## src/rtl/wb_timer.sv

```systemverilog
// ---------------------------------------------------------------------------
// wb_timer : Wishbone slave 32-bit prescaled timer
//
// Sits on the MCU's 32-bit Wishbone bus behind the flash controller's master
// port. Provides a 32-bit count with a PW-bit prescaler, a compare/period
// register, auto-reload or one-shot operation, sticky W1C status flags and
// a registered level interrupt.
//
// Register map (adr_i[2:0]):
//   0 CTRL    [0] EN, [1] AUTO, [2] IE, [8+PW-1:8] PRESCALE
//   1 COUNT   current count, write loads it
//   2 PERIOD  compare value
//   3 STATUS  [0] MATCH, [1] OVF, [2] CAP (write-1-to-clear)
//   4 CAPTURE count latched on a cap_i rising edge (read-only)
//   5,6       read 0, writes ignored
//   7 ID      constant ID parameter
//
// Optional feature macro: WB_TIMER_CAPTURE_EN
//   defined   : cap_i rising edge latches COUNT into CAPTURE, sets STATUS.CAP
//   undefined : cap_i ignored, CAPTURE and STATUS[2] read 0
//
// Ports:
//   clk    system clock
//   arstn  asynchronous active-low reset
//   adr_i  Wishbone word address (15 bits)
//   dat_i  write data (32 bits)
//   dat_o  registered read data (32 bits)
//   we_i   write enable, qualified by stb_i
//   stb_i  strobe / cycle request
//   ack_o  one-cycle transfer acknowledge
//   cap_i  capture input, already synchronous to clk
//   irq    level interrupt, MATCH & IE, registered
// ---------------------------------------------------------------------------
module wb_timer #(
  parameter logic [14:0] BASE = 15'h0000,
  parameter logic [31:0] ID   = 32'h54494D31,
  parameter int          PW   = 8
) (
  input  logic        clk,
  input  logic        arstn,
  input  logic [14:0] adr_i,
  input  logic [31:0] dat_i,
  output logic [31:0] dat_o,
  input  logic        we_i,
  input  logic        stb_i,
  output logic        ack_o,
  input  logic        cap_i,
  output logic        irq
);

  logic          en, auto_rl, ie;
  logic [PW-1:0] prescale;
  logic [PW-1:0] pc;
  logic [31:0]   count, period;
  logic          match, ovf;
  logic          cap_flag;
  logic [31:0]   capture;

  logic sel, acc, wr, rd;
  logic wr_ctrl, wr_count, wr_period, wr_status;
  logic tick, tick_eff, at_period, at_max;
  logic [31:0] ctrl_rd, rd_data;

  // An access happens only on the first selected cycle; the ack cycle itself
  // is ignored so a held strobe produces exactly one transfer.
  assign sel       = stb_i & (adr_i[14:3] == BASE[14:3]);
  assign acc       = sel & ~ack_o;
  assign wr        = acc & we_i;
  assign rd        = acc & ~we_i;
  assign wr_ctrl   = wr & (adr_i[2:0] == 3'd0);
  assign wr_count  = wr & (adr_i[2:0] == 3'd1);
  assign wr_period = wr & (adr_i[2:0] == 3'd2);
  assign wr_status = wr & (adr_i[2:0] == 3'd3);

  // A bus write to COUNT or CTRL takes priority and swallows a coincident tick.
  assign tick      = en & (pc == prescale);
  assign tick_eff  = tick & ~wr_ctrl & ~wr_count;
  assign at_period = (count == period);
  assign at_max    = &count;

  always_comb begin
    ctrl_rd          = '0;
    ctrl_rd[0]       = en;
    ctrl_rd[1]       = auto_rl;
    ctrl_rd[2]       = ie;
    ctrl_rd[8 +: PW] = prescale;
  end

  always_comb begin
    rd_data = '0;
    case (adr_i[2:0])
      3'd0:    rd_data = ctrl_rd;
      3'd1:    rd_data = count;
      3'd2:    rd_data = period;
      3'd3:    rd_data = {29'd0, cap_flag, ovf, match};
      3'd4:    rd_data = capture;
      3'd7:    rd_data = ID;
      default: rd_data = '0;
    endcase
  end

  always_ff @(posedge clk or negedge arstn) begin
    if (!arstn) begin
      ack_o    <= 1'b0;
      dat_o    <= '0;
      irq      <= 1'b0;
      en       <= 1'b0;
      auto_rl  <= 1'b0;
      ie       <= 1'b0;
      prescale <= '0;
      pc       <= '0;
      count    <= '0;
      period   <= '0;
      match    <= 1'b0;
      ovf      <= 1'b0;
    end else begin
      ack_o <= sel & ~ack_o;
      if (rd) dat_o <= rd_data;
      irq <= match & ie;

      // Prescaler restarts on any CTRL write so the first tick after enabling
      // comes a full PRESCALE+1 cycles later.
      if (wr_ctrl || !en || tick) pc <= '0;
      else                        pc <= pc + PW'(1);

      if (wr_ctrl) begin
        en       <= dat_i[0];
        auto_rl  <= dat_i[1];
        ie       <= dat_i[2];
        prescale <= dat_i[8 +: PW];
      end else if (tick_eff && at_period && !auto_rl) begin
        en <= 1'b0;
      end

      // On a one-shot match the count simply holds at PERIOD.
      if (wr_count) begin
        count <= dat_i;
      end else if (tick_eff) begin
        if (at_period) begin
          if (auto_rl) count <= '0;
        end else if (at_max) begin
          count <= '0;
        end else begin
          count <= count + 32'd1;
        end
      end

      if (wr_period) period <= dat_i;

      // Flag sets beat a same-cycle write-1-to-clear.
      if (tick_eff && at_period)               match <= 1'b1;
      else if (wr_status && dat_i[0])          match <= 1'b0;

      if (tick_eff && !at_period && at_max)    ovf <= 1'b1;
      else if (wr_status && dat_i[1])          ovf <= 1'b0;
    end
  end

`ifdef WB_TIMER_CAPTURE_EN
  logic cap_d;
  logic cap_edge;

  assign cap_edge = cap_i & ~cap_d;

  // CAPTURE takes COUNT as it stands before this edge's update; a read in
  // the same cycle still sees the previous CAPTURE value.
  always_ff @(posedge clk or negedge arstn) begin
    if (!arstn) begin
      cap_d    <= 1'b0;
      capture  <= '0;
      cap_flag <= 1'b0;
    end else begin
      cap_d <= cap_i;
      if (cap_edge) capture <= count;
      if (cap_edge)                    cap_flag <= 1'b1;
      else if (wr_status && dat_i[2])  cap_flag <= 1'b0;
    end
  end
`else
  logic unused_cap;

  assign cap_flag   = 1'b0;
  assign capture    = '0;
  assign unused_cap = cap_i;
`endif

endmodule

```

## config.mk

```make
export PLATFORM = ihp-sg13g2
export DESIGN_NAME = wb_timer
export DESIGN_NICKNAME = d
export VERILOG_FILES = /design/src/rtl/wb_timer.sv
export SDC_FILE = /design/constraint.sdc
export NUM_CORES = 1
export LEC_CHECK = 0
export BUFFER_PORTS_ARGS = -buffer_cell sg13g2_buf_2
export CAP_MARGIN = 10
export CORE_MARGIN = 20
export CORE_UTILIZATION = 49
export DETAILED_ROUTE_END_ITERATION = 10
export GPL_ROUTABILITY_DRIVEN = 0
export MAX_ROUTING_LAYER = Metal4
export PLACE_DENSITY = 0.69
export SYNTH_ARGS = -nofsm -noshare
export SYNTH_HDL_FRONTEND = slang
export SYNTH_SLANG_ARGS = --single-unit
```

## constraint.sdc

```tcl
create_clock -name clk -period 3.3 [get_ports clk]
set_input_delay 0.165 -clock clk [delete_from_list [all_inputs] [get_ports clk]]
set_output_delay 0.165 -clock clk [all_outputs]
set_load 0.05 [all_outputs]
```

# Word-level counts from Yosys, hierarchy flattened
# Index checks and enable logic that the tools add are counted.
# classes
eq_ne	7
div	0
n_shift	0
n_lt_le_gt_ge	0
add_sub_neg	2
bitwise	16
multipliers	0
n_mux	13
reduce_logical	19
# ops
operator	n
32-bit two-way mux	5
32-bit case mux with 5 select lines	1
32-bit by 1-bit adder with 32-bit output, second input constant	1
32-bit == test	1
32-bit AND reduction	1
1-bit bitwise AND	12
12-bit zero test	1
8-bit by 1-bit adder with 8-bit output, second input constant	1
8-bit == test	1
8-bit two-way mux	1
2-bit nonzero test	4
3-bit by 2-bit == test with 1-bit output, second input constant	2
1-bit logical AND	6
1-bit two-way mux	6
1-bit inverter	4
3-bit by 1-bit == test with 1-bit output, second input constant	1
3-bit == test, second input constant	1
1-bit zero test	3
3-bit zero test	1
3-bit != test, second input constant	1
1-bit logical OR	2
2-bit AND reduction	1
# word_totals
latchBits	0
register_bits	119
ram_bits	0
mem_count	0
mem_bits_ro	0

# Logic depth before layout (Yosys ltp)
# Gate-level depths: netlist of run 1.
# depth
ltp_word	12
mapped_depth	13

# Worst setup path before layout of run 1
# No wires, ideal clock.
# synth_timing
kind	register to register
start	register ack_o
end	register count[6]
arrival_time_ps	1421
path_buffers	5
path_slack_ps	1756
stages_incl_launch_ff	13
setup_ps	123
required_time_ps	3177
cell_sequence	dfrbpq_1 nor4_1 and4_1 buf_2 and3_1 buf_2 a21oi_1 buf_4 and2_1 buf_8 buf_8 a22oi_1 o21ai_1
# synth_via
elab_chain_cells	9
elab_cells_between_ends	13
cone_classes	eq/ne: 1; mux: 1; bitwise: 9; reduce/logical: 2
# synth_lines
item	line	source
start: declaration	46	output logic ack_o,
start signal: assignment	117	ack_o <= sel & ~ack_o;
1-bit inverter (*)	67	assign acc = sel & ~ack_o;
1-bit bitwise AND (*)	67	
1-bit bitwise AND (*)	68	assign wr = acc & we_i;
1-bit bitwise AND	70	assign wr_ctrl = wr & (adr_i[2:0] == 3'd0);
1-bit inverter	77	assign tick_eff = tick & ~wr_ctrl & ~wr_count;
1-bit bitwise AND (2 in a row)	77	
2-bit nonzero test (no source line)	--	
2-bit AND reduction (no source line)	--	
end signal: assignment	137	count <= dat_i;
end signal: assignment	144	count <= count + 32'd1;
end: declaration	54	logic [31:0] count, period;
# Mark *: on every way between the ends. The rest lies on a longest branch, timed or not.
# A chain may end at the register's enable or synchronous reset.

# Worst setup path after layout of run 1
# layout_timing
start	register prescale[0]
end	register count[25]
# layout_via
elab_chain_cells	6
# layout_lines
item	line	source
start: declaration	52	logic [PW-1:0] prescale;
start signal: assignment	130	prescale <= dat_i[8 +: PW];
8-bit == test	76	assign tick = en & (pc == prescale);
1-bit bitwise AND	76	
1-bit bitwise AND (2 in a row)	77	
2-bit nonzero test (no source line)	--	
2-bit AND reduction (no source line)	--	
# Every way passes these cells.

==> flow_summary.toml, run 1 <==
[status]
outcome = "finished, violations left"
violations = "fanout limit"

[worst_setup_path]
cp_num_buf_inv = 2
crit_path_max_fanout = 8
worst-endpoint-required_ns = 3.54
crit_path_frequent_cell = "buf_1"
worstSetupStartpoint = "prescale[0]$_DFFE_PN0P_"
cp-start-kind = "flip-flop"
r2r_start = "prescale[0]$_DFFE_PN0P_"
path_delay_family = "simple AND/OR/NAND/NOR gates"
path_cells = "xnor2_1 -> nand4_1 -> nor3_1 -> nand3_1 -> nor2_1 -> buf_1 -> buf_1 -> a21oi_1 -> o21ai_1"
max_stage_delay_ns = 0.33
crit_slowest_cell = "nor3_1"
crit_arrival_ns = 2.26
crit_type = "reg -> reg"
end_kind = "flip-flop"

[die]
dieWidth_um = 198
tap_cells = 0
die-area_sq_um = 39300
coreArea_sq_um = 24500
initial_utilization_pct = 50.1
fp.dieH_um = 198
rows = 41
pin_count = 86

[placement]
dpl-instance-area_sq_um = 12600
dp_hpwl_um = 20700
place_ws_ns = 1.35
dp_cells = 786
portBuffers = 84

[cells_and_area]
area_delta_synth_final_pct = 18.1
nNetsFinal = 909
final-seq-area_sq_um = 5830
diodes = 0
fill_cells = 1264
drive_above_1_share_pct = 16.9
instances_no_fill = 864
fin_area_sq_um = 14500
multi_input_area_sq_um = 5350

[sta]
whs_ns = 0.0122
skew_ns = 0.0182
worstMarginPinSlew_ns = 0.419
period_needed_ns = 2.02
hold_viol = 0
tns_ns = 0
rsz0062_at_grt = "false"
relSlewSlack_pct = 83.3
fmax_mhz = 495
setup_ws_ns = 1.28
period_share_pct = 61.2
setup_violations = 0
drv_slew = 0
drv_fanout = 1

[global_routing]
gr-total-overflow = 0
antenna_found_initial = 0
grt_max_degree = 17
grt_usage_pct = 12.8
grt_pass1_vias = 5992
grt_pass1_wl_um = 41500

[synthesis]
syn_area_sq_um = 12300
synth.yosys.seq_area_share_pct = 47.6
synthesis.nets = 759
synthFlopType = "dfrbpq_1"
synth_cell_types = 35
synth_area_per_cell_sq_um = 17.3
yosys_warnings = 1
syn_inst = 707
ys_seq_elements = 119

[routing]
drt-initial-drc-count = 356
via_per_inst = 6.77
wl_per_cell_um = 31.4
antenna_left = 0
drtPass1Iterations = 4
postRouteWirelength_um = 27100
drc = 0
via_count = 5849

[clock_network]
path_clk_slew_ns = 0.02
cts-root-buf = "buf_8"
cts-hold-fix-buffers = 9
post-cts-setup-buffer-count = 0
clk_latency_ns = 0.38
cts_buffers = 49
clkSinkCount = 119
cts_tree = "built"
cts-resized-gates = 0
ctsLongestPathBuffers = 3
htree_levels = 5

[worst_hold_path]
hp-class = "in -> reg"
hold_path.startpoint = "dat_i[3]"

[run]
maxCapViolCount = 0

[power_and_ir_drop]
leakage_nw = 732
ir_drop_uv = 11900
power_density_nw_per_um2 = 279
==> per-layer routing <==
layer	share of wire, %	global-route usage (%)	wire length [um]	vias to the layer above
Metal5	0	-	0	-
Metal4	4.6	0.0342	1250	0
Metal3	49	15.7	13200	207
Metal2	47	21.8	12700	2755
Metal1	-	-	-	2887
==> state kept, by name (all words and copies together) (netlist names) <==
| name | cells |
|---|---|
| ack_o | 1 |
| auto_rl | 1 |
| count | 32 |
| dat_o | 32 |
| en | 1 |
| ie | 1 |
| irq | 1 |
| match | 1 |
| ovf | 1 |
| pc | 8 |
| period | 32 |
| prescale | 8 |
==> cell usage in the layout, fill, tap and decap left out, types with 8 or more instances in the layout <==
cell,synthesis,final
inv_1,37,46
buf_8,17,33
nand3_1,23,23
xnor2_1,43,43
buf_16,0,16
mux2_1,52,52
dfrbpq_1,119,119
buf_2,13,84
buf_1,23,60
a22oi_1,57,57
and2_1,15,15
nand4_1,24,24
nor4_1,8,8
dlygate4sd3_1,0,20
nand2_1,50,50
nor2_1,52,52
a21oi_1,26,26
a21o_1,14,14
nor3_1,14,14
o21ai_1,64,64
==> stage by stage <==
stage          util, %  power [mW]
2_1_floorplan        -        1.96
3_3_place_gp      51.4        2.01
3_5_place_dp      51.4        2.02
4_1_cts           58.4        4.03
5_1_grt           59.1        4.13
6_report          59.1        4.04
==> final timing paths <==
check,depth (start not counted),end,slack [ns]
max reg2reg,9,count[25]$_DFFE_PN0P_,1.28
max,9,count[25]$_DFFE_PN0P_,1.28
max in group asynchronous,4,prescale[1]$_DFFE_PN0P_,2.50
min reg2reg,2,dat_o[22]$_DFFE_PN0P_,0.28
min in group asynchronous,2,count[25]$_DFFE_PN0P_,0.17
min,2,period[3]$_DFFE_PN0P_,0.01
==> cell usage after synthesis (3+ instances only) <==
cell type  number  area [sq um]
buf_1          23           167
nand3b_1        5          63.5
xor2_1          4          58.1
nand2_1        50           363
o21ai_1        64           581
inv_1          37           201
buf_2          13           118
nand3_1        23           209
or2_1           5          45.4
nor4_1          8          87.1
a21o_1         14           178
nand4_1        24           261
mux2_1         52           943
nor3_1         14           127
xnor2_1        43           624
nor2b_1         3          27.2
nor2_1         52           377
buf_8          17           401
nor4_2          7           152
dfrbpq_1      119          5830
and2_1         15           136
buf_4          12           174
a22oi_1        57           618
a21oi_1        26           236
and3_1          6          76.2
==> where the power goes <==
part	internal [mW]	switching, mW
clock network	1.44	0.579
logic	0.0475	0.0629
registers	1.91	0.00206
total	3.40	0.644
==> area by class of cell <==
cell class | count | area share (%)
inverters | 38 | 1.44
multi-input cells | 485 | 37.0
clock inverters | 9 | 0.339
repair buffers | 164 | 10.5
clock buffers | 49 | 10.4
flip-flops and latches | 119 | 40.3
==> logic make-up (layout without fill, tap and decap cells) <==
family / Yosys count / in the layout / share of synthesized area (%)
buffers and inverters: 103 / 260 / 8.72
AO/OA/AOI/OAI: 164 / 164 / 13.5
XOR/XNOR: 47 / 47 / 5.57
flip-flops: 119 / 119 / 47.6
multiplexers: 53 / 53 / 8.01
AND/OR/NAND/NOR: 221 / 221 / 16.6
==> worst register-to-register path, stage delays in order, from the launching register on <==
cell,delay (ns)
dfrbpq_1,0.22
xnor2_1,0.15
nand4_1,0.16
nor3_1,0.33
nand3_1,0.24
nor2_1,0.14
buf_1,0.21
buf_1,0.22
a21oi_1,0.11
o21ai_1,0.11
Power figures use the tool's default switching activity.
==> inputs of run 2 (changes only) <==
Clock period 3.3 ns to 2 ns, I/O delays scaled along.
==> run 2 against run 1 <==
Net effect: the run still ends with fanout limit unresolved; critical path type unchanged; clock power is 66% higher; worst hold slack better by 0.035 ns; flip-flop and latch count unchanged; final cell count grew 3.4%; first-iteration DRC count is 8.4% higher; routed wire length up 2.7%; register-to-register slack got worse by 1.1 ns; critical endpoint is now count[15]$_DFFE_PN0P_; sequential share of layout area is 1.1 points lower; maximum frequency is 9.5% higher; core utilization rose by 1.6 points; die area unchanged; combinational power up 79%.
==> flow_summary.toml, run 2 (same netlist as run 1, synthesis figures left out) <==
[routing]
metal4_length_um = 1510
drc = 0
drt-initial-drc-count = 386
postRouteWirelength_um = 27900
antenna_left = 0
via_per_inst = 6.74
via_count = 6023
drtPass1Iterations = 5
wl_metal2_um = 13000
wl_metal3_um = 13300
wl_per_cell_um = 31.2

[worst_setup_path]
end_kind = "flip-flop"
cp_num_buf_inv = 3
max_stage_delay_ns = 0.46
path_delay_family = "buffers and inverters"
crit_slowest_cell = "dlygate4sd3_1"
r2r_cells = 9
crit_type = "reg -> reg"
cp_num_cells = 9
cp-start-kind = "flip-flop"
crit_arrival_ns = 2.08
worst-endpoint-required_ns = 2.24
path_cells = "inv_1 -> nand4_1 -> dlygate4sd3_1 -> nor2_1 -> and3_1 -> a21oi_2 -> buf_1 -> o21ai_1 -> nand3_1"
crit_path_max_fanout = 7

[die]
dieWidth_um = 198
coreArea_sq_um = 24500
rows = 41
initial_utilization_pct = 50.1
pin_count = 86
tap_cells = 0
fp.dieH_um = 198
die-area_sq_um = 39300

[status]
outcome = "finished, violations left"
violations = "fanout limit"

[global_routing]
grt_pass1_wl_um = 42700
gr-total-overflow = 0
grt_max_degree = 17
grt_usage_pct = 13.2
grt_pass1_vias = 6106
antenna_found_initial = 0

[cells_and_area]
nNetsFinal = 938
reg_top3 = "count (32), dat_o (32), period (32)"
final_cell_mix = "dfrbpq_1 (119), buf_2 (86), buf_1 (68), o21ai_1 (64), a22oi_1 (57)"
drive_above_1_share_pct = 16.9
diodes = 0
instances_no_fill = 893
area_delta_synth_final_pct = 21.3
final_common_cell = "dfrbpq_1"

[power_and_ir_drop]
p_clk_share_pct = 50.1
pwr-share-comb_pct = 3.0
power_density_nw_per_um2 = 451
p_seq_share_pct = 47.0
switching_share_pct = 16.2
leakage_nw = 712
p_int_mw = 5.62
ir_drop_uv = 6540
p_switching_mw = 1.08

[sta]
setup_violations = 0
period_needed_ns = 1.84
rsz0062_at_grt = "false"
drv_fanout = 1
relSlewSlack_pct = 82.9
hold_viol = 0
skew_ns = 0.00825
fmax_mhz = 542
tns_ns = 0
worstMarginPinSlew_ns = 0.429
drv_slew = 0
period_share_pct = 92.2

[clock_network]
path_clk_slew_ns = 0.02
clk_latency_ns = 0.37
cts_tree = "built"
cts_buffers = 49
ctsLongestPathBuffers = 3
cts-root-buf = "buf_8"
htree_levels = 5
clkSinkCount = 119
post-cts-setup-buffer-count = 0

[placement]
dp_hpwl_um = 21400
dp_cells = 799
portBuffers = 84

[worst_hold_path]
whs_path_depth = 5
hp-class = "in -> reg"

[run]
maxCapViolCount = 0
## run 2: cell types whose count changed in the layout (fill, tap and decap cells not counted)
cell           change
buf_1              +8
dlygate4sd3_1     +16
buf_2              +2
buf_4              +2
buf_8              +1
## run 2: layer usage
metal	global-route usage, %	part of all wire, %
Metal5	-	0
Metal2	22.2	47
Metal4	0.570	5.4
Metal3	16.0	48
## run 2: area by class of cell
| class | count | area [sq um] |
|---|---|---|
| clock buffers | 49 | 1500 |
| clock inverters | 9 | 49.0 |
| fillers | 1249 | 9610 |
| inverters | 38 | 209 |
| multi-input cells | 485 | 5350 |
| flip-flops and latches | 119 | 5830 |
| repair buffers | 193 | 1910 |
## run 2: path summary, 6_finish.rpt
path	from	endpoint	slack, ns
max	ack_o$_DFF_PN0_	count[15]$_DFFE_PN0P_	0.16
min	we_i	auto_rl$_DFFE_PN0P_	0.05
max reg2reg	ack_o$_DFF_PN0_	count[15]$_DFFE_PN0P_	0.16
min reg2reg	dat_o[30]$_DFFE_PN0P_	dat_o[30]$_DFFE_PN0P_	0.28
max in group asynchronous	arstn	pc[5]$_DFF_PN0_	0.92
min in group asynchronous	arstn	period[28]$_DFFE_PN0P_	0.35
## run 2: worst register-to-register path: cells and delay by family, from the launching register on
kind / cells / stage delay (ns)
flip-flops: 1 / 0.18
buffers and inverters: 3 / 0.67
AND/OR/NAND/NOR: 4 / 0.59
AO/OA/AOI/OAI: 2 / 0.27
## run 2: stage by stage
| step | hold slack (ns) | instance area (sq um) | worst slack, ns | util, % | power (mW) |
|---|---|---|---|---|---|
| CTS | 0.0277 | 14900 | 0.189 | 60.7 | 6.70 |
| finish | 0.0469 | 14900 | 0.156 | 60.7 | 6.70 |
| global placement | 0.272 | 12700 | 0.327 | 51.9 | 3.32 |
| floorplan | 0.196 | 12300 | 0.456 | - | 3.23 |
| detailed placement | 0.277 | 12700 | 0.278 | 52.0 | 3.33 |
| global route | 0.0341 | 14900 | 0.0464 | 60.7 | 6.86 |
## run 2: timing repair
action                                 4_1_cts  5_1_grt
gates resized for setup                      0        0
endpoints found under the hold margin       78        0
hold buffers                                36        0
## run 2: power groups by stage
stage	registers, mW	clock network (mW)	logic [mW]
after floorplan	3.17	0	0.0598
after global placement	3.17	0	0.153
after detailed placement	3.17	0	0.157
after CTS	3.15	3.36	0.199
after global routing	3.15	3.50	0.216
final	3.15	3.35	0.199
